[src/rtl/ppa_mp_pkg.sv]
// Shared types, widths and helpers for the multi-precision add/subtract sequencer.
package ppa_mp_pkg;

  localparam int unsigned WORD_W = 16;

  typedef enum logic [1:0] {
    IDLE  = 2'd0,
    RUN   = 2'd1,
    DRAIN = 2'd2
  } state_e;

  // A zero word count runs one word; oversized counts saturate at the maximum.
  function automatic int unsigned clamp_words(input int unsigned words,
                                              input int unsigned max_words);
    if (words == 0) begin
      return 1;
    end else if (words > max_words) begin
      return max_words;
    end else begin
      return words;
    end
  endfunction

endpackage

[src/rtl/ppa_mp_add_seq_if.sv]
// Command, operand and result handshakes of the multi-precision add/subtract sequencer.
interface ppa_mp_add_seq_if #(
  parameter int unsigned WIDTH = 16,
  parameter int unsigned CNT_W = 5
);
  logic             cmd_valid;
  logic             cmd_ready;
  logic [CNT_W-1:0] cmd_words;
  logic             cmd_sub;
  logic             cmd_cin;
  logic             abort;
  logic             in_valid;
  logic             in_ready;
  logic [WIDTH-1:0] in_a;
  logic [WIDTH-1:0] in_b;
  logic             out_valid;
  logic             out_ready;
  logic [WIDTH-1:0] out_sum;
  logic             out_last;
  logic             out_cout;
  logic             out_ovf;

  modport master (
    output cmd_valid, cmd_words, cmd_sub, cmd_cin, abort,
    output in_valid, in_a, in_b, out_ready,
    input  cmd_ready, in_ready, out_valid, out_sum, out_last, out_cout, out_ovf
  );

  modport slave (
    input  cmd_valid, cmd_words, cmd_sub, cmd_cin, abort,
    input  in_valid, in_a, in_b, out_ready,
    output cmd_ready, in_ready, out_valid, out_sum, out_last, out_cout, out_ovf
  );
endinterface

[src/rtl/PPA_Sklansky_16bit.sv]
// 16-bit Sklansky parallel-prefix adder with carry in; purely combinational.
module PPA_Sklansky_16bit (
  input  logic [15:0] a,
  input  logic [15:0] b,
  input  logic        cin,
  output logic [15:0] sum,
  output logic        cout
);

  // One prefix level: bits with bit l of their index set absorb the group just below them.
  function automatic logic [31:0] sk_level(input logic [15:0] g, input logic [15:0] p,
                                           input int l);
    logic [15:0] gn;
    logic [15:0] pn;
    int          j;
    gn = g;
    pn = p;
    for (int i = 0; i < 16; i++) begin
      if (((i >> l) & 1) == 1) begin
        j     = ((i >> l) << l) - 1;
        gn[i] = g[i] | (p[i] & g[j]);
        pn[i] = p[i] & p[j];
      end
    end
    return {gn, pn};
  endfunction

  logic [15:0] g0, p0, g1, p1, g2, p2, g3, p3, g4, p4;
  logic [15:0] gc;

  assign g0 = a & b;
  assign p0 = a ^ b;
  assign {g1, p1} = sk_level(g0, p0, 0);
  assign {g2, p2} = sk_level(g1, p1, 1);
  assign {g3, p3} = sk_level(g2, p2, 2);
  assign {g4, p4} = sk_level(g3, p3, 3);

  // gc[i] is the carry out of bit i with the incoming carry folded in.
  assign gc   = g4 | (p4 & {16{cin}});
  assign sum  = p0 ^ {gc[14:0], cin};
  assign cout = gc[15];

endmodule

[src/rtl/ppa_mp_add_seq.sv]
// Streams N-word operand pairs through one Sklansky adder, chaining carry between words.
module ppa_mp_add_seq
  import ppa_mp_pkg::*;
#(
  parameter int unsigned WIDTH     = WORD_W,
  parameter int unsigned MAX_WORDS = 16,
  parameter int unsigned CNT_W     = $clog2(MAX_WORDS + 1)
) (
  input logic            clk,
  input logic            rst_n,
  ppa_mp_add_seq_if.slave bus
);

  localparam logic [1:0] ST_IDLE  = IDLE;
  localparam logic [1:0] ST_RUN   = RUN;
  localparam logic [1:0] ST_DRAIN = DRAIN;

  logic [1:0]       state_q, state_d;
  logic             sub_q;
  logic [CNT_W-1:0] words_q;
  logic [CNT_W-1:0] count_q;
  logic             carry_q;
  logic             out_valid_q;
  logic [WIDTH-1:0] out_sum_q;
  logic             out_last_q;
  logic             out_cout_q;
  logic             out_ovf_q;

  logic             cmd_fire;
  logic             in_fire;
  logic             out_fire;
  logic             is_last;
  logic [CNT_W-1:0] words_clamped;
  logic [WIDTH-1:0] b_eff;
  logic [WIDTH-1:0] add_sum;
  logic             add_cout;
  logic             add_ovf;

  assign bus.cmd_ready = (state_q == ST_IDLE);
  assign bus.in_ready  = (state_q == ST_RUN) && (!out_valid_q || bus.out_ready);
  assign bus.out_valid = out_valid_q;
  assign bus.out_sum   = out_sum_q;
  assign bus.out_last  = out_last_q;
  assign bus.out_cout  = out_cout_q;
  assign bus.out_ovf   = out_ovf_q;

  // abort suppresses operand and result transfers; a command in IDLE is unaffected.
  assign cmd_fire = bus.cmd_valid && bus.cmd_ready;
  assign in_fire  = bus.in_valid && bus.in_ready && !bus.abort;
  assign out_fire = out_valid_q && bus.out_ready && !bus.abort;

  assign words_clamped = CNT_W'(clamp_words(32'(bus.cmd_words), MAX_WORDS));
  assign is_last       = (count_q == words_q - CNT_W'(1));

  assign b_eff   = sub_q ? ~bus.in_b : bus.in_b;
  assign add_ovf = (bus.in_a[WIDTH-1] == b_eff[WIDTH-1]) &&
                   (add_sum[WIDTH-1] != bus.in_a[WIDTH-1]);

  PPA_Sklansky_16bit u_adder (
    .a    (bus.in_a),
    .b    (b_eff),
    .cin  (carry_q),
    .sum  (add_sum),
    .cout (add_cout)
  );

  always_comb begin
    state_d = state_q;
    case (state_q)
      ST_IDLE:  if (cmd_fire) state_d = ST_RUN;
      ST_RUN:   if (in_fire && is_last) state_d = ST_DRAIN;
      ST_DRAIN: if (out_fire && out_last_q) state_d = ST_IDLE;
      default:  state_d = ST_IDLE;
    endcase
    if (bus.abort && (state_q != ST_IDLE)) begin
      state_d = ST_IDLE;
    end
  end

  always_ff @(posedge clk or negedge rst_n) begin
    if (!rst_n) begin
      state_q <= ST_IDLE;
      sub_q   <= 1'b0;
      words_q <= CNT_W'(1);
      count_q <= '0;
      carry_q <= 1'b0;
    end else begin
      state_q <= state_d;
      if (cmd_fire) begin
        sub_q   <= bus.cmd_sub;
        words_q <= words_clamped;
        carry_q <= bus.cmd_cin ^ bus.cmd_sub;
        count_q <= '0;
      end else if (in_fire) begin
        carry_q <= add_cout;
        count_q <= count_q + CNT_W'(1);
      end
    end
  end

  // One-deep result register; a simultaneous in and out fire reloads it.
  always_ff @(posedge clk or negedge rst_n) begin
    if (!rst_n) begin
      out_valid_q <= 1'b0;
      out_sum_q   <= '0;
      out_last_q  <= 1'b0;
      out_cout_q  <= 1'b0;
      out_ovf_q   <= 1'b0;
    end else if (bus.abort) begin
      out_valid_q <= 1'b0;
      out_last_q  <= 1'b0;
    end else if (in_fire) begin
      out_valid_q <= 1'b1;
      out_sum_q   <= add_sum;
      out_last_q  <= is_last;
      out_cout_q  <= is_last && add_cout;
      out_ovf_q   <= is_last && add_ovf;
    end else if (out_fire) begin
      out_valid_q <= 1'b0;
    end
  end

endmodule
[src/flat_wrapper.sv]
// flat-port wrapper written by rule: the top's interface ports become plain ports
module ppa_mp_add_seq_flat import ppa_mp_pkg::*;
#(
  parameter int unsigned WIDTH     = WORD_W,
  parameter int unsigned MAX_WORDS = 16,
  parameter int unsigned CNT_W     = $clog2(MAX_WORDS + 1)
)
  (clk, rst_n, bus_cmd_valid, bus_cmd_words, bus_cmd_sub, bus_cmd_cin, bus_abort, bus_in_valid, bus_in_a, bus_in_b, bus_out_ready, bus_cmd_ready, bus_in_ready, bus_out_valid, bus_out_sum, bus_out_last, bus_out_cout, bus_out_ovf);
  ppa_mp_add_seq_if #(.WIDTH(WIDTH), .CNT_W(CNT_W)) bus_i ();
  input logic clk;
  input logic rst_n;
  input wire logic [$bits(bus_i.cmd_valid)-1:0] bus_cmd_valid;
  input wire logic [$bits(bus_i.cmd_words)-1:0] bus_cmd_words;
  input wire logic [$bits(bus_i.cmd_sub)-1:0] bus_cmd_sub;
  input wire logic [$bits(bus_i.cmd_cin)-1:0] bus_cmd_cin;
  input wire logic [$bits(bus_i.abort)-1:0] bus_abort;
  input wire logic [$bits(bus_i.in_valid)-1:0] bus_in_valid;
  input wire logic [$bits(bus_i.in_a)-1:0] bus_in_a;
  input wire logic [$bits(bus_i.in_b)-1:0] bus_in_b;
  input wire logic [$bits(bus_i.out_ready)-1:0] bus_out_ready;
  output wire logic [$bits(bus_i.cmd_ready)-1:0] bus_cmd_ready;
  output wire logic [$bits(bus_i.in_ready)-1:0] bus_in_ready;
  output wire logic [$bits(bus_i.out_valid)-1:0] bus_out_valid;
  output wire logic [$bits(bus_i.out_sum)-1:0] bus_out_sum;
  output wire logic [$bits(bus_i.out_last)-1:0] bus_out_last;
  output wire logic [$bits(bus_i.out_cout)-1:0] bus_out_cout;
  output wire logic [$bits(bus_i.out_ovf)-1:0] bus_out_ovf;
  assign bus_i.cmd_valid = bus_cmd_valid;
  assign bus_i.cmd_words = bus_cmd_words;
  assign bus_i.cmd_sub = bus_cmd_sub;
  assign bus_i.cmd_cin = bus_cmd_cin;
  assign bus_i.abort = bus_abort;
  assign bus_i.in_valid = bus_in_valid;
  assign bus_i.in_a = bus_in_a;
  assign bus_i.in_b = bus_in_b;
  assign bus_i.out_ready = bus_out_ready;
  assign bus_cmd_ready = bus_i.cmd_ready;
  assign bus_in_ready = bus_i.in_ready;
  assign bus_out_valid = bus_i.out_valid;
  assign bus_out_sum = bus_i.out_sum;
  assign bus_out_last = bus_i.out_last;
  assign bus_out_cout = bus_i.out_cout;
  assign bus_out_ovf = bus_i.out_ovf;
  ppa_mp_add_seq #(.WIDTH(WIDTH), .MAX_WORDS(MAX_WORDS), .CNT_W(CNT_W)) u_core (.clk(clk), .rst_n(rst_n), .bus(bus_i));
endmodule
[config.mk]
export PLATFORM = asap7
export DESIGN_NAME = ppa_mp_add_seq_flat
export DESIGN_NICKNAME = d
export VERILOG_FILES = /design/src/rtl/ppa_mp_pkg.sv /design/src/rtl/ppa_mp_add_seq_if.sv /design/src/rtl/PPA_Sklansky_16bit.sv /design/src/rtl/ppa_mp_add_seq.sv /design/src/flat_wrapper.sv
export SDC_FILE = /design/constraint.sdc
export NUM_CORES = 1
export LEC_CHECK = 0
export BUFFER_PORTS_ARGS = -buffer_cell BUFx2_ASAP7_75t_R
export CAP_MARGIN = 20
export CORE_MARGIN = 2
export CORE_UTILIZATION = 50
export CORNER = BC
export CTS_CLUSTER_DIAMETER = 25
export DETAILED_ROUTE_END_ITERATION = 8
export GPL_ROUTABILITY_DRIVEN = 0
export PLACE_DENSITY = 0.76
export SLEW_MARGIN = 20
export SYNTH_ARGS = -nofsm -noshare
export SYNTH_HDL_FRONTEND = slang
export SYNTH_HIERARCHICAL = 1
export SYNTH_MINIMUM_KEEP_SIZE = 0
export SYNTH_SLANG_ARGS = --single-unit
[constraint.sdc]
# times in ps, capacitances in fF
create_clock -name clk -period 330 [get_ports clk]
set_input_delay 66 -clock clk [delete_from_list [all_inputs] [get_ports clk]]
set_output_delay 66 -clock clk [all_outputs]
set_load 1 [all_outputs]
[asap7_excerpts/config.mk]
# From asap7/config.mk (excerpt)
# A value set with ?= is a default, which the design's own settings replace.
export DONT_USE_CELLS          = *x1p*_ASAP7* *xp*_ASAP7*
export DONT_USE_CELLS          += SDF* ICG*
export IO_PLACER_H             ?= M4
export IO_PLACER_V             ?= M5
export PLACE_DENSITY ?= 0.60
export MIN_ROUTING_LAYER       ?= M2
export MIN_CLK_ROUTING_LAYER   ?= M4
export MAX_ROUTING_LAYER       ?= M7
[asap7_excerpts/tech.lef]
# From asap7/lef/asap7_tech_1x_201209.lef (excerpt)
LAYER M1
  TYPE ROUTING ;
  DIRECTION VERTICAL ;
  PITCH 0.036 ;
  WIDTH 0.018 ;
END M1
LAYER M2
  TYPE ROUTING ;
  DIRECTION HORIZONTAL ;
  WIDTH 0.018 ;
  PITCH 0.045 0.036 ;
END M2
LAYER M3
  TYPE ROUTING ;
  DIRECTION VERTICAL ;
  PITCH 0.036 ;
  WIDTH 0.018 ;
END M3
LAYER M4
  TYPE ROUTING ;
  DIRECTION HORIZONTAL ;
  PITCH 0.048 ;
  WIDTH 0.024 ;
END M4
LAYER M5
  TYPE ROUTING ;
  DIRECTION VERTICAL ;
  PITCH 0.048 ;
  WIDTH 0.024 ;
END M5
LAYER M6
  TYPE ROUTING ;
  DIRECTION HORIZONTAL ;
  PITCH 0.064 ;
  WIDTH 0.032 ;
END M6
LAYER M7
  TYPE ROUTING ;
  DIRECTION VERTICAL ;
  PITCH 0.064 ;
  WIDTH 0.032 ;
  TYPE ROUTING ;
  DIRECTION VERTICAL ;
END M7
# From asap7/lef/asap7sc7p5t_28_R_1x_220121a.lef (excerpt)
SITE asap7sc7p5t
  CLASS CORE ;
  SIZE 0.054 BY 0.270 ;
END asap7sc7p5t
[asap7_excerpts/setRC.tcl]
# From asap7/setRC.tcl (excerpt)
# Resistance in kohm and capacitance in fF, per um of wire. Final timing uses extracted values instead.
set_layer_rc -layer M2 -resistance 4.62311E-02 -capacitance 1.84542E-01
set_layer_rc -layer M3 -resistance 3.63251E-02 -capacitance 1.53955E-01
set_layer_rc -layer M4 -resistance 2.03083E-02 -capacitance 1.89434E-01
set_layer_rc -layer M5 -resistance 1.93005E-02 -capacitance 1.71593E-01
set_layer_rc -layer M6 -resistance 1.18619E-02 -capacitance 1.76146E-01
set_layer_rc -layer M7 -resistance 1.25311E-02 -capacitance 1.47030E-01
set_wire_rc -signal -resistance 3.23151E-02 -capacitance 1.73323E-01
set_wire_rc -clock -resistance 5.13971E-02 -capacitance 1.44549E-01
[asap7_excerpts/cells.lib]
/* Parts of the Liberty data used for synthesis and timing (excerpt, values as in the source). It
   holds, for a selection of cell families, the type with the most total area after synthesis of run
   1. It also covers part of the worst setup path after synthesis of run 1. Delay tables are given
   for some arcs of that path, cut to the rows and columns near its slews and loads. Where several
   tables fit an arc's edges, the slowest sets its delay; tables that set no delay on this path are
   left out. All files have the units and conditions of the first. Everything else is left out. */
/* asap7/lib/NLDM/asap7sc7p5t_AO_RVT_FF_nldm_211120.lib.gz */
library (asap7sc7p5t_AO_RVT_FF_nldm_211120) {
  delay_model : table_lookup;
  capacitive_load_unit (1,ff);
  leakage_power_unit : "1pW";
  time_unit : "1ps";
  voltage_unit : "1V";
  nom_temperature : 0;
  nom_voltage : 0.77;
  operating_conditions (PVT_0P77V_0C) {
    process : 1;
    temperature : 0;
    voltage : 0.77;
  }
  lu_table_template (delay_template_7x7_x1) {
    variable_1 : input_net_transition;
    variable_2 : total_output_net_capacitance;
  }
  cell (AO21x1_ASAP7_75t_R) {
    area : 0.08748;
    leakage_power () {
      value : 82.0151;
    }
    pin (Y) {
      direction : output;
      function : "(A1 * A2) + (B)";
      timing () {
        related_pin : "B";
        timing_sense : positive_unate;
        timing_type : combinational;
        when : "(!A1 * A2)";
        cell_rise (delay_template_7x7_x1) {
          index_1 ("5, 10, 20");
          index_2 ("0.72, 1.44, 2.88");
          values ( \
            "10.343, 12.4777, 16.3956", \
            "11.8318, 13.9384, 17.8686", \
            "13.9533, 16.1035, 20.0729" \
          );
        }
      }
    }
    pin (A1) {
      direction : input;
      capacitance : 0.620008;
    }
    pin (A2) {
      direction : input;
      capacitance : 0.634173;
    }
    pin (B) {
      direction : input;
      capacitance : 0.634463;
    }
  }
}
/* asap7/lib/NLDM/asap7sc7p5t_INVBUF_RVT_FF_nldm_220122.lib.gz */
library (asap7sc7p5t_INVBUF_RVT_FF_nldm_211120) {
  lu_table_template (delay_template_7x7_x1) {
    variable_1 : input_net_transition;
    variable_2 : total_output_net_capacitance;
  }
  cell (BUFx2_ASAP7_75t_R) {
    area : 0.0729;
    pin (Y) {
      direction : output;
      function : "A";
      timing () {
        related_pin : "A";
        timing_sense : positive_unate;
        timing_type : combinational;
        cell_rise (delay_template_7x7_x1) {
          index_1 ("5, 10, 20, 40, 80");
          index_2 ("5.76, 11.52");
          values ( \
            "19.2469, 27.0069", \
            "20.7855, 28.5441", \
            "23.4934, 31.2509", \
            "27.2907, 35.1222", \
            "32.3042, 40.0777" \
          );
        }
      }
    }
    pin (A) {
      direction : input;
      capacitance : 0.577042;
    }
  }
  cell (INVx1_ASAP7_75t_R) {
    area : 0.04374;
    leakage_power () {
      value : 32.6162;
    }
    pin (Y) {
      direction : output;
      function : "!A";
    }
    pin (A) {
      direction : input;
      capacitance : 0.683716;
    }
  }
}
/* asap7/lib/NLDM/asap7sc7p5t_OA_RVT_FF_nldm_211120.lib.gz */
library (asap7sc7p5t_OA_RVT_FF_nldm_211120) {
  lu_table_template (delay_template_7x7_x1) {
    variable_1 : input_net_transition;
    variable_2 : total_output_net_capacitance;
  }
  cell (OA31x2_ASAP7_75t_R) {
    area : 0.2187;
    pin (Y) {
      direction : output;
      function : "(A1 * B1) + (A2 * B1) + (A3 * B1)";
      timing () {
        related_pin : "A1";
        timing_sense : positive_unate;
        timing_type : combinational;
        cell_rise (delay_template_7x7_x1) {
          index_1 ("20, 40");
          index_2 ("1.44, 2.88, 5.76");
          values ( \
            "25.3348, 28.122, 32.7643", \
            "30.8592, 33.5804, 38.0418" \
          );
        }
      }
    }
    pin (A1) {
      direction : input;
      capacitance : 0.976859;
    }
    pin (A2) {
      direction : input;
      capacitance : 0.981166;
    }
    pin (A3) {
      direction : input;
      capacitance : 1.15869;
    }
    pin (B1) {
      direction : input;
      capacitance : 0.556164;
    }
  }
}
/* asap7/lib/NLDM/asap7sc7p5t_SIMPLE_RVT_FF_nldm_211120.lib.gz */
library (asap7sc7p5t_SIMPLE_RVT_FF_nldm_250407) {
  lu_table_template (delay_template_7x7) {
    variable_1 : input_net_transition;
    variable_2 : total_output_net_capacitance;
  }
  cell (AND2x2_ASAP7_75t_R) {
    area : 0.08748;
    cell_leakage_power : 91.3895;
    leakage_power () {
      value : 91.3895;
    }
    pin (Y) {
      direction : output;
      function : "(A * B)";
    }
    pin (A) {
      direction : input;
      capacitance : 0.565527;
    }
    pin (B) {
      direction : input;
      capacitance : 0.577011;
    }
  }
  cell (AND4x1_ASAP7_75t_R) {
    area : 0.10206;
    pin (Y) {
      direction : output;
      function : "(A * B * C * D)";
      timing () {
        related_pin : "C";
        timing_sense : positive_unate;
        timing_type : combinational;
        cell_rise (delay_template_7x7) {
          index_1 ("10, 20");
          index_2 ("1.44, 2.88, 5.76");
          values ( \
            "24.868, 29.7015, 38.0986", \
            "26.2972, 31.1271, 39.5331" \
          );
        }
      }
    }
    pin (A) {
      direction : input;
      capacitance : 0.65759;
    }
    pin (B) {
      direction : input;
      capacitance : 0.613859;
    }
    pin (C) {
      direction : input;
      capacitance : 0.612111;
    }
    pin (D) {
      direction : input;
      capacitance : 0.630056;
    }
  }
  cell (XNOR2x1_ASAP7_75t_R) {
    area : 0.17496;
    pin (Y) {
      direction : output;
      function : "(A * B) + (!A * !B)";
      timing () {
        related_pin : "A";
        timing_sense : positive_unate;
        timing_type : combinational;
        when : "B";
        cell_rise (delay_template_7x7) {
          index_1 ("20, 40");
          index_2 ("1.44, 2.88");
          values ( \
            "19.7479, 22.2074", \
            "23.4673, 25.9802" \
          );
        }
      }
    }
    pin (A) {
      direction : input;
      capacitance : 1.68122;
    }
    pin (B) {
      direction : input;
      capacitance : 1.69924;
    }
  }
  cell (XNOR2x2_ASAP7_75t_R) {
    area : 0.16038;
    cell_leakage_power : 154.365;
    leakage_power () {
      value : 154.365;
    }
    pin (Y) {
      direction : output;
      function : "(A * B) + (!A * !B)";
      timing () {
        related_pin : "A";
        timing_sense : negative_unate;
        timing_type : combinational;
        when : "!B";
        cell_fall (delay_template_7x7) {
          index_1 ("20, 40, 80");
          index_2 ("1.44, 2.88, 5.76");
          values ( \
            "28.2334, 30.7988, 35.0457", \
            "31.4746, 34.0404, 38.2794", \
            "35.9253, 38.4857, 42.7374" \
          );
        }
      }
    }
    pin (A) {
      direction : input;
      capacitance : 1.08224;
    }
    pin (B) {
      direction : input;
      capacitance : 1.01434;
    }
  }
}
/* asap7/lib/NLDM/asap7sc7p5t_SEQ_RVT_FF_nldm_220123.lib */
library (asap7sc7p5t_SEQ_RVT_FF_nldm_220123) {
  lu_table_template (delay_template_7x7) {
    variable_1 : input_net_transition;
    variable_2 : total_output_net_capacitance;
  }
  cell (DFFASRHQNx1_ASAP7_75t_R) {
    area : 0.37908;
    leakage_power () {
      value : 190.671;
    }
    pin (QN) {
      direction : output;
      function : "IQN";
      timing () {
        related_pin : "CLK";
        timing_sense : non_unate;
        timing_type : rising_edge;
        cell_rise (delay_template_7x7) {
          index_1 ("5, 10");
          index_2 ("0.72, 1.44");
          values ( \
            "36.9439, 40.4758", \
            "38.459, 42.001" \
          );
        }
      }
    }
    pin (CLK) {
      direction : input;
      capacitance : 0.503152;
    }
    pin (D) {
      direction : input;
      capacitance : 0.623429;
    }
    pin (RESETN) {
      direction : input;
      capacitance : 0.802909;
    }
    pin (SETN) {
      direction : input;
      capacitance : 1.16446;
    }
    ff (IQN,IQNN) {
      clear : "!SETN";
      clocked_on : "CLK";
      next_state : "!D";
      preset : "!RESETN";
    }
  }
}
Yosys cells after proc, flatten, opt, wreduce, memory -nomap -nowiden
Index checks and enable logic that the tools add are counted.
W data, S select, Z words.
{"block": "classes", "addsub": 2, "n_lt_le_gt_ge": 1, "n_eq_ne": 8, "n_mux": 17, "bitwise_logic": 104, "n_reduce_logical": 23}
{"op": "$and A1 B1 Y1", "count": 64}
{"op": "$and A16 B16 Y16", "count": 2}
{"op": "$or A1 B1 Y1", "count": 32}
{"op": "$xor A16 B16 Y16", "count": 2}
{"op": "$mux W5", "count": 4}
{"op": "$mux W16", "count": 1}
{"op": "$not A16 Y16", "count": 1}
{"op": "$or A16 B16 Y16", "count": 1}
{"op": "$logic_and A1 B1 Y1", "count": 12}
{"op": "$mux W2", "count": 4}
{"op": "$mux W1", "count": 7}
{"op": "$ne A3 B3 Y1 const B", "count": 2}
{"op": "$pmux W2 S3", "count": 1}
{"op": "$reduce_bool A2 Y1", "count": 3}
{"op": "$add A5 B1 Y5 const B", "count": 1}
{"op": "$eq A5 B5 Y1", "count": 1}
{"op": "$gt A5 B5 Y1 const B", "count": 1}
{"op": "$logic_not A5 Y1", "count": 1}
{"op": "$sub A5 B1 Y5 const B", "count": 1}
{"op": "$ne A3 B1 Y1 const B", "count": 1}
{"op": "$reduce_and A3 Y1", "count": 1}
{"op": "$reduce_bool A3 Y1", "count": 1}
{"op": "$eq A2 B1 Y1 const B", "count": 1}
{"op": "$eq A2 B2 Y1 const B", "count": 1}
{"op": "other kinds (8)", "count": 9}
{"block": "totals", "register_bits": 34, "input_bits": 45, "output_inout_bits": 22, "word_cells": 165}

Depth between registers and ports, before layout
Gate-level depths: netlist of run 1.
{"block": "depth", "word_depth": 16, "depth_mapped": 12}

Hierarchy
Netlist of run 1, hierarchy kept.
{"module": "ppa_mp_add_seq", "n_inst": 1, "cells_per_inst": 189, "area_per_inst_um2": 27.279, "seq_area_each_um2": 12.889}
{"module": "PPA_Sklansky_16bit", "n_inst": 1, "cells_per_inst": 97, "area_per_inst_um2": 11.781, "seq_area_each_um2": 0.000}

Worst setup path after synthesis of run 1
Ideal clock, no wire load.
{"block": "synth_timing", "path_type": "reg-to-reg", "startpoint": "reg u_core.sub_q", "endpoint": "reg u_core.out_ovf_q (netlist: u_core/bus.out_ovf)", "setup_time_ps": 14.8, "t_arrival_ps": 312.5, "required_ps": 315.2, "slack_ps": 2.6, "path_stages_with_launch": 13, "cell_sequence": "DFFASRHQNx1 BUFx2 BUFx2 XNOR2x2 XOR2x2 AND2x2 AND4x1 OA31x2 AO32x1 XNOR2x1 AND3x1 AO21x1 AO22x1"}
{"element": "from (decl)", "line_no": "ppa_mp_add_seq.sv:19", "source": "logic sub_q;"}
{"element": "from (signal assigned)", "line_no": "ppa_mp_add_seq.sv:90", "source": "sub_q <= bus.cmd_sub;"}
{"element": "$mux W16 (*)", "line_no": "ppa_mp_add_seq.sv:55", "source": "assign b_eff = sub_q ? ~bus.in_b : bus.in_b;"}
{"element": "via u_core.b_eff[5]", "line_no": "ppa_mp_add_seq.sv:34", "source": "logic [WIDTH-1:0] b_eff;"}
{"element": "$xor A16 B16 Y16", "line_no": "PPA_Sklansky_16bit.sv:32", "source": "assign p0 = a ^ b;"}
{"element": "$and A1 B1 Y1", "line_no": "PPA_Sklansky_16bit.sv:21", "source": "gn[i] = g[i] | (p[i] & g[j]);"}
{"element": "$or A1 B1 Y1", "line_no": "PPA_Sklansky_16bit.sv:21"}
{"element": "$and A1 B1 Y1", "line_no": "PPA_Sklansky_16bit.sv:21"}
{"element": "$or A1 B1 Y1 (2 in a row)", "line_no": "PPA_Sklansky_16bit.sv:21"}
{"element": "$and A1 B1 Y1", "line_no": "PPA_Sklansky_16bit.sv:21"}
{"element": "$or A1 B1 Y1", "line_no": "PPA_Sklansky_16bit.sv:21"}
{"element": "$or A16 B16 Y16 (*)", "line_no": "PPA_Sklansky_16bit.sv:39", "source": "assign gc = g4 | (p4 & {16{cin}});"}
{"element": "$xor A16 B16 Y16 (*)", "line_no": "PPA_Sklansky_16bit.sv:40", "source": "assign sum = p0 ^ {gc[14:0], cin};"}
{"element": "via u_core.add_sum[15]", "line_no": "ppa_mp_add_seq.sv:35", "source": "logic [WIDTH-1:0] add_sum;"}
{"element": "$ne A1 B1 Y1 (*)", "line_no": "ppa_mp_add_seq.sv:57", "source": "(add_sum[WIDTH-1] != bus.in_a[WIDTH-1]);"}
{"element": "$logic_and A1 B1 Y1 (*)", "line_no": "ppa_mp_add_seq.sv:56", "source": "assign add_ovf = (bus.in_a[WIDTH-1] == b_eff[WIDTH-1]) &&"}
{"element": "$logic_and A1 B1 Y1 (*)", "line_no": "ppa_mp_add_seq.sv:117", "source": "out_ovf_q <= is_last && add_ovf;"}
{"element": "to (signal assigned)", "line_no": "ppa_mp_add_seq.sv:117"}
{"element": "to (decl)", "line_no": "ppa_mp_add_seq.sv:27", "source": "logic out_ovf_q;"}
Mark *: on every way through the listed nets, which the timed path passes. The rest lies on a longest branch.
A chain may end at the register's enable or synchronous reset.

Worst setup path in the final report of run 1
Ends and elaborated chain as after synthesis.

Use of the excerpt's cells after synthesis of run 1
{"lib_cell": "DFFASRHQNx1", "count": 34, "total_area_um2": 12.889}
{"lib_cell": "XNOR2x2", "count": 31, "total_area_um2": 4.972}
{"lib_cell": "AO21x1", "count": 31, "total_area_um2": 2.712}
{"lib_cell": "AND2x2", "count": 30, "total_area_um2": 2.624}
{"lib_cell": "INVx1", "count": 49, "total_area_um2": 2.143}
{"lib_cell": "BUFx2", "count": 6, "total_area_um2": 0.437}
{"lib_cell": "OA31x2", "count": 2, "total_area_um2": 0.437}
{"lib_cell": "AND4x1", "count": 3, "total_area_um2": 0.306}
{"lib_cell": "XNOR2x1", "count": 1, "total_area_um2": 0.175}
{"lib_cell": "types not in the excerpt (28)", "count": 99, "total_area_um2": 12.364}
{"lib_cell": "total", "count": 286, "total_area_um2": 39.060}

Worst setup path after synthesis of run 1, arc by arc
Ideal clock, no wire load.
{"block": "synth_launch", "path_type": "reg-to-reg", "launch_clk_at_ps": 0.0}
{"lib_cell": "DFFASRHQNx1", "pins": "CLK to QN", "edge_in_out": "rise to rise", "input_transition_ps": 0.0, "load_fF": 0.58, "cell_delay_ps": 34.7}
{"lib_cell": "BUFx2", "pins": "A to Y", "edge_in_out": "rise to rise", "input_transition_ps": 12.5, "load_fF": 7.93, "cell_delay_ps": 24.4}
{"lib_cell": "BUFx2", "pins": "A to Y", "edge_in_out": "rise to rise", "input_transition_ps": 26.4, "load_fF": 10.76, "cell_delay_ps": 31.5}
{"lib_cell": "XNOR2x2", "pins": "A to Y", "edge_in_out": "rise to fall", "input_transition_ps": 34.8, "load_fF": 2.36, "cell_delay_ps": 32.3}
{"lib_cell": "XOR2x2", "pins": "B to Y", "edge_in_out": "fall to rise", "input_transition_ps": 11.3, "load_fF": 1.65, "cell_delay_ps": 26.2}
{"lib_cell": "AND2x2", "pins": "A to Y", "edge_in_out": "rise to rise", "input_transition_ps": 9.6, "load_fF": 2.23, "cell_delay_ps": 16.9}
{"lib_cell": "AND4x1", "pins": "C to Y", "edge_in_out": "rise to rise", "input_transition_ps": 10.7, "load_fF": 2.39, "cell_delay_ps": 28.2}
{"lib_cell": "OA31x2", "pins": "A1 to Y", "edge_in_out": "rise to rise", "input_transition_ps": 20.2, "load_fF": 2.21, "cell_delay_ps": 26.9}
{"lib_cell": "AO32x1", "pins": "A2 to Y", "edge_in_out": "rise to rise", "input_transition_ps": 12.1, "load_fF": 2.71, "cell_delay_ps": 24.8}
{"lib_cell": "XNOR2x1", "pins": "A to Y", "edge_in_out": "rise to rise", "input_transition_ps": 21.1, "load_fF": 2.29, "cell_delay_ps": 21.4}
{"lib_cell": "AND3x1", "pins": "B to Y", "edge_in_out": "rise to rise", "input_transition_ps": 21.7, "load_fF": 0.63, "cell_delay_ps": 19.5}
{"lib_cell": "AO21x1", "pins": "B to Y", "edge_in_out": "rise to rise", "input_transition_ps": 8.9, "load_fF": 0.47, "cell_delay_ps": 10.7}
{"lib_cell": "AO22x1", "pins": "B2 to Y", "edge_in_out": "rise to rise", "input_transition_ps": 6.3, "load_fF": 0.62, "cell_delay_ps": 15.2}
{"block": "synth_capture", "t_arrival_ps": 312.5, "required_ps": 315.2, "slack_ps": 2.6}

==> results.py, run 1 <==
metrics = {
    "final_layout": {
        "final_cell_mix": "BUFx2, INVx1, DFFASRHQNx1, TIEHIx1",
        "final_cells": 453,
        "syn_to_final_growth_pct": 22.5,
        "n_antenna_cell": 0,
        "final_cell_area_um2": 47.8,
        "nFillCells": 430,
        "regArea_um2": 12.9,
        "multi_input_area_um2": 23.4,
        "nets": 438,
        "layout-drive-gt1-share_pct": 46.8,
        "mostFrequentLayoutCell": "BUFx2",
    },
    "routing": {
        "drt_iter0_drc": 63,
        "vias": 2689,
        "first_pass_iters": 4,
        "drc": 0,
        "wire_per_inst_um": 1.64,
        "routed_wirelength_um": 744,
        "ant_nets": 0,
        "avgViaCountPerCell": 5.94,
    },
    "global_route": {
        "gr-total-overflow": 0,
        "first_global_vias": 2658,
        "grt_max_degree": 35,
        "grt_usage_pct": 5.52,
        "grt_pass1_wl_um": 1210,
    },
    "yosys": {
        "async_flop_share_pct": 100,
        "syn_area_um2": 39.1,
        "syn_avg_cell_area_um2": 0.137,
        "synthTopCellsByArea": "DFFASRHQNx1, XNOR2x2, AO21x1",
        "syn_inst": 286,
        "synth_top_area_share_pct": 33.0,
        "seq_area_frac_synth_pct": 33.0,
        "synth.distinct_cells": 37,
        "ys_ff_latch": 34,
        "yosysTopAreaCell": "DFFASRHQNx1",
        "yosysWarnings": 34,
        "synth_ff_type": "DFFASRHQNx1",
    },
    "timing": {
        "setup_slack_ps": 15.8,
        "tightestPinTransition_ps": 112,
        "period_minus_slack_ps": 314,
        "finalSetupTns_ps": 0,
        "fin_skew_ps": 4.42,
        "relSlewSlack_pct": 65.0,
        "period_share_pct": 95.2,
        "slew_violations": 0,
        "finalHoldViolCount": 0,
        "fmax_ghz": 3.18,
        "finalSetupViolCount": 0,
        "rsz0062_at_grt": "false",
    },
    "critical_path": {
        "endpoint_kind": "flip-flop",
        "cp.required_ps": 354,
        "crit_arrival_ps": 339,
        "path_class": "flip-flop to flip-flop",
        "critPathMaxFanout": 17,
        "critPathLaunchType": "flip-flop",
    },
    "floorplanning": {
        "die_width_um": 12.8,
        "die_h_um": 12.8,
        "core_area_um2": 75.6,
        "top_level_ports": 67,
        "start_util_pct": 51.7,
        "rows": 32,
        "die-area_um2": 165,
    },
    "min_path": {
        "hold_path.class": "input pin to flip-flop",
    },
    "flow_run": {
        "maxCapViolCount": 0,
    },
    "clock_network": {
        "cts_sinks": 34,
        "cts-root-buf": "BUFx2",
        "cts_resized": 0,
        "ctsHtreeMaxLevel": 2,
        "cts_tree": "built",
        "clk_pin_slew_ps": 26,
        "cts_inserted_buffers": 5,
        "cts-hold-fix-buffers": 0,
        "postCtsSetupRepairBufs": 0,
        "worstSkewPairLatency_ps": 39,
        "clockBufferDepth": 2,
    },
    "outcome": {
        "outcome": "complete, no violations",
    },
    "pwr": {
        "vdd_ir_drop_max_mv": 4.21,
        "cellPowerDensity_nw_per_um2": 20700,
        "leakagePower_nw": 27.2,
    },
    "placement": {
        "io_buffers": 66,
        "placed_area_um2": 47.0,
        "dp_cells": 445,
        "dpl.hpwl_um": 632,
        "detailedPlace.worstSlack_ps": 13.4,
    },
}
-- final timing paths --
path,startpoint,endpoint,slack [ps],cells past startpoint
min in group asynchronous,rst_n,u_core/bus.out_sum[0],43,1
max in group asynchronous,rst_n,u_core/words_q[0],237,1
min,bus_cmd_words[4],u_core/words_q[4],38,2
min reg2reg,u_core/bus.out_cout,u_core/bus.out_cout,50,2
max reg2reg,u_core/sub_q,u_core/bus.out_ovf,16,11
max,u_core/sub_q,u_core/bus.out_ovf,16,11
-- power breakdown --
group	internal, mW	switching (mW)	total, mW
combinational	0.378	0.271	0.649
clock	0.0564	0.0551	0.112
sequential	0.203	0.0260	0.229
total	0.637	0.352	0.989
-- through the flow --
stage	util (%)	total power, mW	hold WS, ps
after global routing	63.3	1.03	36.8
after CTS	63.3	0.997	38.0
after global placement	62.2	0.880	48.6
after floorplan	-	0.783	40.2
after detailed placement	62.2	0.888	48.9
final	63.3	0.989	38.2
-- sequential cells by signal (all words and copies together), names as in the netlist --
register and cells:
u_core/bus.out_sum 16, u_core/count_q 5, u_core/words_q 5, u_core/state_q 2, u_core/bus.out_cout 1, u_core/bus.out_last 1
u_core/bus.out_ovf 1, u_core/bus.out_valid 1, u_core/carry_q 1, u_core/sub_q 1
-- cell type report --
cell class,count,area share [%]
Clock buffer,7,1.62
Inverter,50,4.60
Multi-Input combinational cell,194,48.9
Sequential cell,34,26.9
Tie cell,34,3.11
Tap cell,64,3.90
Timing Repair Buffer,69,10.7
Clock inverter,1,0.183
-- layer usage --
| metal | global-route usage, % | vias up | wire (µm) |
|---|---|---|---|
| M3 | 11.3 | 126 | 352 |
| M4 | 2.30 | 36 | 72 |
| M2 | 11.0 | 1440 | 274 |
| M5 | 2.28 | 0 | 44 |
| M7 | 0 | - | 0 |
| M1 | - | 1087 | - |
| M6 | 0 | 0 | 0 |
-- cells in the mapped netlist, types with 2 or more instances --
cell / count
AO221x1: 5
OA21x2: 2
OR2x2: 4
AND4x1: 3
AO22x1: 3
DFFASRHQNx1: 34
NOR3x1: 2
OA31x2: 2
AO32x1: 3
AND2x2: 30
MAJx2: 8
NOR2x1: 7
OR4x1: 2
AND3x1: 12
BUFx2: 6
NAND2x1: 3
XOR2x2: 16
XNOR2x2: 31
OAI21x1: 6
OR3x1: 4
FAx1: 5
INVx1: 49
OR2x4: 2
AO21x1: 31
OA211x2: 4
-- worst max-delay path, cell delays in order (launching register included) --
cell and delay [ps]:
DFFASRHQNx1 45, BUFx6f 22, XNOR2x2 32, XOR2x2 27
AND2x2 18, AND4x1 29, OA31x2 28, AO32x1 26
XNOR2x1 22, AND3x1 20, AO21x1 11, AO22x1 16
-- logic make-up after synthesis --
logic type | after synthesis | synth area share, %
AND/OR/NAND/NOR | 71 | 16.9
AO/OA/AOI/OAI | 61 | 17.5
buffers and inverters | 57 | 6.98
XOR/XNOR | 49 | 20.2
flip-flops | 34 | 33.0
adder cells (fa/ha/maj) | 13 | 5.30
other | 1 | 0.112
(Power assumes the default switching activity.)
==> inputs of run 2 (changes only) <==
--- a/config.mk
+++ b/config.mk
@@ -7,13 +7,15 @@
 export LEC_CHECK = 0
 export BUFFER_PORTS_ARGS = -buffer_cell BUFx2_ASAP7_75t_R
 export CAP_MARGIN = 20
-export CORE_MARGIN = 2
-export CORE_UTILIZATION = 50
+export CORE_ASPECT_RATIO = 1.4
+export CORE_MARGIN = 1
+export CORE_UTILIZATION = 51
 export CORNER = BC
+export CTS_BUF_LIST = BUFx2_ASAP7_75t_R BUFx4_ASAP7_75t_R BUFx8_ASAP7_75t_R
 export CTS_CLUSTER_DIAMETER = 25
 export DETAILED_ROUTE_END_ITERATION = 8
 export GPL_ROUTABILITY_DRIVEN = 0
-export PLACE_DENSITY = 0.76
+export PLACE_DENSITY = 0.77
 export SLEW_MARGIN = 20
 export SYNTH_ARGS = -nofsm -noshare
 export SYNTH_HDL_FRONTEND = slang
==> run 2 against run 1 <==
Design area is essentially flat. Global-route usage increased by 2.1 points. Fmax decreased by 0.99%. Via count rose by 1.0%. Setup slack worse by 3.1 ps. Sequential cell count unchanged. Largest cell class unchanged.
==> results.py, run 2 (synthesis gave the netlist of run 1 again) <==
metrics = {
    "clock_network": {
        "cts_tree": "built",
        "cts-root-buf": "BUFx2",
        "clockBufferDepth": 2,
        "clk_pin_slew_ps": 23,
        "postCtsSetupRepairBufs": 0,
        "cts_inserted_buffers": 5,
        "worstSkewPairLatency_ps": 38,
        "cts_resized": 0,
        "cts_sinks": 34,
        "ctsHtreeMaxLevel": 2,
        "cts-hold-fix-buffers": 0,
    },
    "global_route": {
        "grt_usage_pct": 7.66,
        "grt_max_degree": 35,
        "first_global_vias": 2738,
        "gr-total-overflow": 0,
        "grt_pass1_wl_um": 1140,
    },
    "timing": {
        "setup_slack_ps": 12.7,
        "relSlewSlack_pct": 61.0,
        "period_share_pct": 96.2,
        "finalHoldViolCount": 0,
        "rsz0062_at_grt": "false",
        "finalSetupViolCount": 0,
        "fmax_ghz": 3.15,
        "finalSetupTns_ps": 0,
        "fin_skew_ps": 2.86,
        "tightestPinTransition_ps": 125,
        "period_minus_slack_ps": 317,
        "slew_violations": 0,
    },
    "pwr": {
        "power.total_mw": 0.966,
        "p_sw_mw": 0.351,
        "p_int_mw": 0.616,
        "leakagePower_nw": 26.8,
        "cellPowerDensity_nw_per_um2": 20200,
        "seqPwrFrac_pct": 23.7,
        "pwr-share-clk_pct": 9.1,
        "vdd_ir_drop_max_mv": 3.66,
        "p_sw_share_pct": 36.3,
        "power_frac_comb_pct": 67.2,
    },
    "critical_path": {
        "r2r-start": "u_core/sub_q",
        "cp-endpoint": "u_core/bus.out_ovf",
        "r2r_setup_slack_ps": 13,
        "r2r_cells": 11,
        "critPathLaunchType": "flip-flop",
        "crit_buf_inv": 1,
        "cpPeakStageDelay_ps": 45,
        "endpoint_kind": "flip-flop",
        "critPathMaxFanout": 10,
        "crit_arrival_ps": 343,
        "slowest_stage": "DFFASRHQNx1",
        "crit_chain": "BUFx3, XNOR2x2, XOR2x2, AND2x2, AND4x1, OA31x2, AO32x1, XNOR2x1, AND3x1, AO21x1, AO22x1",
        "cp-startpoint": "u_core/sub_q",
        "crit_cells": 11,
        "crit_family": "compound AO/OA/AOI/OAI gates",
        "cp.required_ps": 356,
        "path_class": "flip-flop to flip-flop",
        "timing.rr.end": "u_core/bus.out_ovf",
    },
    "final_layout": {
        "layout-drive-gt1-share_pct": 46.6,
        "final_cell_mix": "BUFx2, INVx1, DFFASRHQNx1, TIEHIx1",
        "mostFrequentLayoutCell": "BUFx2",
        "nets": 438,
        "largest_register_ffs": 16,
        "syn_to_final_growth_pct": 22.6,
        "n_antenna_cell": 0,
    },
    "routing": {
        "m2_length_um": 218,
        "wl_m3_um": 372,
        "avgViaCountPerCell": 5.85,
        "drc": 0,
        "vias": 2716,
        "routed_wirelength_um": 689,
        "drt_iter0_drc": 43,
        "first_pass_iters": 4,
        "wire_per_inst_um": 1.48,
        "ant_nets": 0,
        "m4_length_um": 58,
    },
    "floorplanning": {
        "start_util_pct": 51.8,
        "rows": 38,
        "die_h_um": 12.4,
        "die-area_um2": 116,
        "top_level_ports": 67,
        "die_width_um": 9.40,
        "core_area_um2": 75.3,
    },
    "placement": {
        "io_buffers": 66,
        "dpl.hpwl_um": 578,
        "detailedPlace.worstSlack_ps": 13.0,
    },
    "outcome": {
        "outcome": "complete, no violations",
    },
    "flow_run": {
        "maxCapViolCount": 0,
    },
    "min_path": {
        "hold_path.class": "input pin to flip-flop",
    },
}
[run 2: cell types whose count changed in the layout (fill, tap and decap cells not counted), sizes merged]
| cell | delta |
|---|---|
| BUF | -1 |
[run 2: power by group through the flow]
stage | clock network (mW) | registers, mW | logic, mW
6_report | 0.0879 | 0.229 | 0.650
5_1_grt | 0.0933 | 0.232 | 0.677
4_1_cts | 0.0886 | 0.229 | 0.653
3_5_place_dp | 0 | 0.234 | 0.652
3_3_place_gp | 0 | 0.233 | 0.646
2_1_floorplan | 0 | 0.230 | 0.553
[run 2: per-layer routing]
layer | up-vias | share of wire, % | track usage, %
M1 | 1086 | - | -
M7 | - | 0 | 0
M3 | 123 | 54 | 17.4
M5 | 0 | 5.7 | 3.55
M6 | 0 | 0 | 0
M2 | 1470 | 32 | 13.5
M4 | 37 | 8.4 | 2.77
[run 2: layout make-up]
cell class                      instances  area (µm²)
Clock buffer                            6       0.539
Clock inverter                          1      0.0729
Fill cell                             431        27.5
Inverter                               50        2.20
Multi-Input combinational cell        194        23.4
Sequential cell                        34        12.9
Tap cell                               76        2.22
Tie cell                               34        1.49
Timing Repair Buffer                   69        5.07
[run 2: stage by stage]
stage          instance area (µm²)  hold WS, ps  util, %  cells
6_report                      47.9         39.2     63.5    464
5_1_grt                       47.9         35.8     63.5    464
4_1_cts                       47.9         37.7     63.5    464
3_5_place_dp                  47.3         47.9     62.7    457
3_3_place_gp                  47.3         48.5     62.7    457
2_1_floorplan                 40.5         40.2        -    319
[run 2: how the worst min path moves through the flow]
stage                           to                 from  cells past startpoint  slack, ps
4_1_cts          u_core/words_q[4]     bus_cmd_words[4]                      2         38
2_1_floorplan    u_core/words_q[0]                rst_n                      0         40
6_report         u_core/words_q[4]     bus_cmd_words[4]                      2         39
5_1_grt          u_core/words_q[4]     bus_cmd_words[4]                      2         36
3_3_place_gp   u_core/bus.out_cout  u_core/bus.out_cout                      2         48
3_5_place_dp   u_core/bus.out_cout  u_core/bus.out_cout                      2         48
==> inputs of run 3 (changes only) <==
--- a/config.mk
+++ b/config.mk
@@ -5,17 +5,19 @@
 export SDC_FILE = /design/constraint.sdc
 export NUM_CORES = 1
 export LEC_CHECK = 0
+export ABC_AREA = 1
 export BUFFER_PORTS_ARGS = -buffer_cell BUFx2_ASAP7_75t_R
 export CAP_MARGIN = 20
 export CORE_ASPECT_RATIO = 1.4
 export CORE_MARGIN = 1
-export CORE_UTILIZATION = 51
+export CORE_UTILIZATION = 53
 export CORNER = BC
 export CTS_BUF_LIST = BUFx2_ASAP7_75t_R BUFx4_ASAP7_75t_R BUFx8_ASAP7_75t_R
 export CTS_CLUSTER_DIAMETER = 25
 export DETAILED_ROUTE_END_ITERATION = 8
 export GPL_ROUTABILITY_DRIVEN = 0
-export PLACE_DENSITY = 0.77
+export PLACE_DENSITY = 0.78
+export RECOVER_POWER = 25
 export SLEW_MARGIN = 20
 export SYNTH_ARGS = -nofsm -noshare
 export SYNTH_HDL_FRONTEND = slang
==> run 3 against run 2 <==
Setup slack better by 16 ps. Design area increased by 18%. Synthesized cell count is 35% higher. Critical endpoint unchanged. Utilization rose by 0.82 points. Sequential power grew 23%. Via count is 19% higher. Register-to-register slack improved by 16 ps. Sequential cell count unchanged.
==> results.py, run 3 <==
metrics = {
    "min_path": {
        "hold_path.class": "input pin to flip-flop",
    },
    "yosys": {
        "synth_most_common_cell": "INVx1",
        "yosysWarnings": 34,
        "yosys.area_share.simple_pct": 27.0,
        "synth_comb_area_leader": "simple AND/OR/NAND/NOR gates",
        "synth_commonest_cells": "INVx1, NOR2x1, NAND2x1",
        "async_flop_share_pct": 100,
        "synth.distinct_cells": 32,
        "syn_area_um2": 47.6,
        "yosysTopAreaCell": "DFFASRHQNx1",
        "syn_inst": 386,
        "ys_ff_latch": 34,
        "synthTopCellsByArea": "DFFASRHQNx1, NOR2x1, XNOR2x2",
        "syn_avg_cell_area_um2": 0.123,
        "synth-compound-area-share_pct": 19.0,
        "synth_xor_area_share_pct": 14.9,
        "seq_area_frac_synth_pct": 27.1,
        "synthAdderAreaFrac_pct": 2.42,
        "synth_top_area_share_pct": 27.1,
        "synth_ff_type": "DFFASRHQNx1",
    },
    "floorplanning": {
        "die_width_um": 10.0,
        "core_area_um2": 87.9,
        "start_util_pct": 54.2,
        "rows": 41,
        "die_h_um": 13.2,
        "die-area_um2": 132,
        "top_level_ports": 67,
    },
    "routing": {
        "drc": 0,
        "wire_per_inst_um": 1.44,
        "avgViaCountPerCell": 5.66,
        "vias": 3230,
        "ant_nets": 0,
        "m2_length_um": 272,
        "first_pass_iters": 2,
        "wl_m3_um": 447,
        "routed_wirelength_um": 821,
        "m4_length_um": 60,
        "drt_iter0_drc": 40,
    },
    "timing": {
        "fmax_ghz": 3.32,
        "slew_violations": 0,
        "period_minus_slack_ps": 301,
        "fin_skew_ps": 1.70,
        "rsz0062_at_grt": "false",
        "relSlewSlack_pct": 63.1,
        "period_share_pct": 91.2,
        "finalHoldViolCount": 0,
        "tightestPinTransition_ps": 118,
        "finalSetupViolCount": 0,
        "finalSetupTns_ps": 0,
    },
    "placement": {
        "io_buffers": 66,
        "dpl.hpwl_um": 694,
        "dp_cells": 563,
    },
    "global_route": {
        "grt_max_degree": 35,
        "grt_usage_pct": 8.19,
        "gr-total-overflow": 0,
        "first_global_vias": 3447,
        "grt_pass1_wl_um": 1430,
    },
    "critical_path": {
        "slowest_stage": "DFFASRHQNx1",
        "cp.required_ps": 359,
        "crit_buf_inv": 2,
        "path_common_cell": "NAND2x2",
        "r2r_setup_slack_ps": 29,
        "endpoint_kind": "flip-flop",
        "crit_arrival_ps": 331,
        "critPathLaunchType": "flip-flop",
        "critPathMaxFanout": 16,
        "cpPeakStageDelay_ps": 46,
        "crit_family": "simple AND/OR/NAND/NOR gates",
        "crit_chain": "BUFx3, XNOR2x2, XOR2x2, NAND2x2, NOR2x1, NAND2x2, AOI21x1, OAI21x1, NAND2x1, INVx1, AND3x1, AO21x1, AO32x1",
        "path_class": "flip-flop to flip-flop",
    },
    "final_layout": {
        "largest_register_ffs": 16,
        "regArea_um2": 12.9,
        "mostFrequentLayoutCell": "INVx1",
        "layout-drive-gt1-share_pct": 31.7,
        "final_cell_mix": "INVx1, BUFx2, NOR2x1",
        "final_cells": 571,
        "nFillCells": 489,
        "multi_input_area_um2": 30.2,
        "nets": 538,
        "syn_to_final_growth_pct": 18.8,
        "n_antenna_cell": 0,
    },
    "clock_network": {
        "clockBufferDepth": 2,
        "clk_pin_slew_ps": 16,
        "cts-root-buf": "BUFx4",
        "cts_tree": "built",
        "cts_resized": 0,
        "postCtsSetupRepairBufs": 0,
        "ctsHtreeMaxLevel": 2,
        "cts_sinks": 34,
        "cts_inserted_buffers": 5,
        "worstSkewPairLatency_ps": 41,
        "cts-hold-fix-buffers": 0,
    },
    "pwr": {
        "vdd_ir_drop_max_mv": 5.66,
        "p_int_mw": 0.745,
        "p_sw_share_pct": 46.4,
        "power_frac_comb_pct": 72.0,
        "leakagePower_nw": 30.5,
        "cellPowerDensity_nw_per_um2": 24600,
        "pwr-share-clk_pct": 7.8,
        "seqPwrFrac_pct": 20.2,
        "p_sw_mw": 0.644,
    },
    "flow_run": {
        "maxCapViolCount": 0,
    },
    "outcome": {
        "outcome": "complete, no violations",
    },
}
run 3: worst paths after layout:
| kind | startpoint | to | depth (start not counted) |
|---|---|---|---|
| min in group asynchronous | rst_n | u_core/words_q[2] | 1 |
| worst min register to register | u_core/bus.out_last | u_core/bus.out_last | 1 |
| max in group asynchronous | rst_n | u_core/words_q[0] | 1 |
| worst min-delay path | bus_abort | u_core/bus.out_valid | 2 |
| worst max-delay path | u_core/sub_q | u_core/bus.out_ovf | 13 |
| worst max register to register | u_core/sub_q | u_core/bus.out_ovf | 13 |
run 3: per-layer routing:
metal | track usage, % | part of all wire [%] | vias up
M1 | - | - | 1333
M2 | 15.3 | 33 | 1736
M3 | 18.4 | 54 | 125
M4 | 2.40 | 7.3 | 36
M5 | 3.44 | 4.9 | 0
M6 | 0 | 0 | 0
M7 | 0 | 0 | -
run 3: final cells by class:
cell class	count	area share (%)
repair buffers	70	9.13
well taps	82	4.23
inverters	81	6.44
multi-input cells	262	53.3
tie cells	34	2.63
clock inverters	1	0.103
flip-flops and latches	34	22.8
clock buffers	7	1.34
run 3: power groups by stage:
stage	registers [mW]	logic, mW	clock network, mW
6_report	0.281	1.00	0.109
4_1_cts	0.281	1.01	0.111
5_1_grt	0.284	1.05	0.115
3_3_place_gp	0.283	0.995	0
3_5_place_dp	0.284	1.00	0
2_1_floorplan	0.274	0.879	0
run 3: worst register-to-register path: stages, from the launching register on:
cell         delay [ps]
DFFASRHQNx1          46
BUFx3                33
XNOR2x2              39
XOR2x2               25
NAND2x2              16
NOR2x1               19
NAND2x2              21
AOI21x1              15
OAI21x1              11
NAND2x1              10
INVx1                 8
AND3x1               17
AO21x1               11
AO32x1               18
run 3: stage by stage:
stage	util (%)	hold slack, ps	cell area (µm²)	total power, mW	setup slack (ps)
final	64.4	36.9	56.6	1.39	28.9
after global routing	64.4	34.9	56.6	1.45	19.5
after CTS	64.4	35.9	56.6	1.40	29.3
after detailed placement	63.4	42.0	55.7	1.29	31.1
after global placement	63.4	40.9	55.7	1.28	34.7
after floorplan	-	38.8	49.0	1.15	21.8
run 3: cells by family after synthesis:
kind of cell               after synthesis
AOI/OAI and AO/OA                       84
xor gates and xnor gates                44
adders and majority gates                6
buffers and inverters                   89
DFF                                     34
other                                    1
and+or+nand+nor                        128
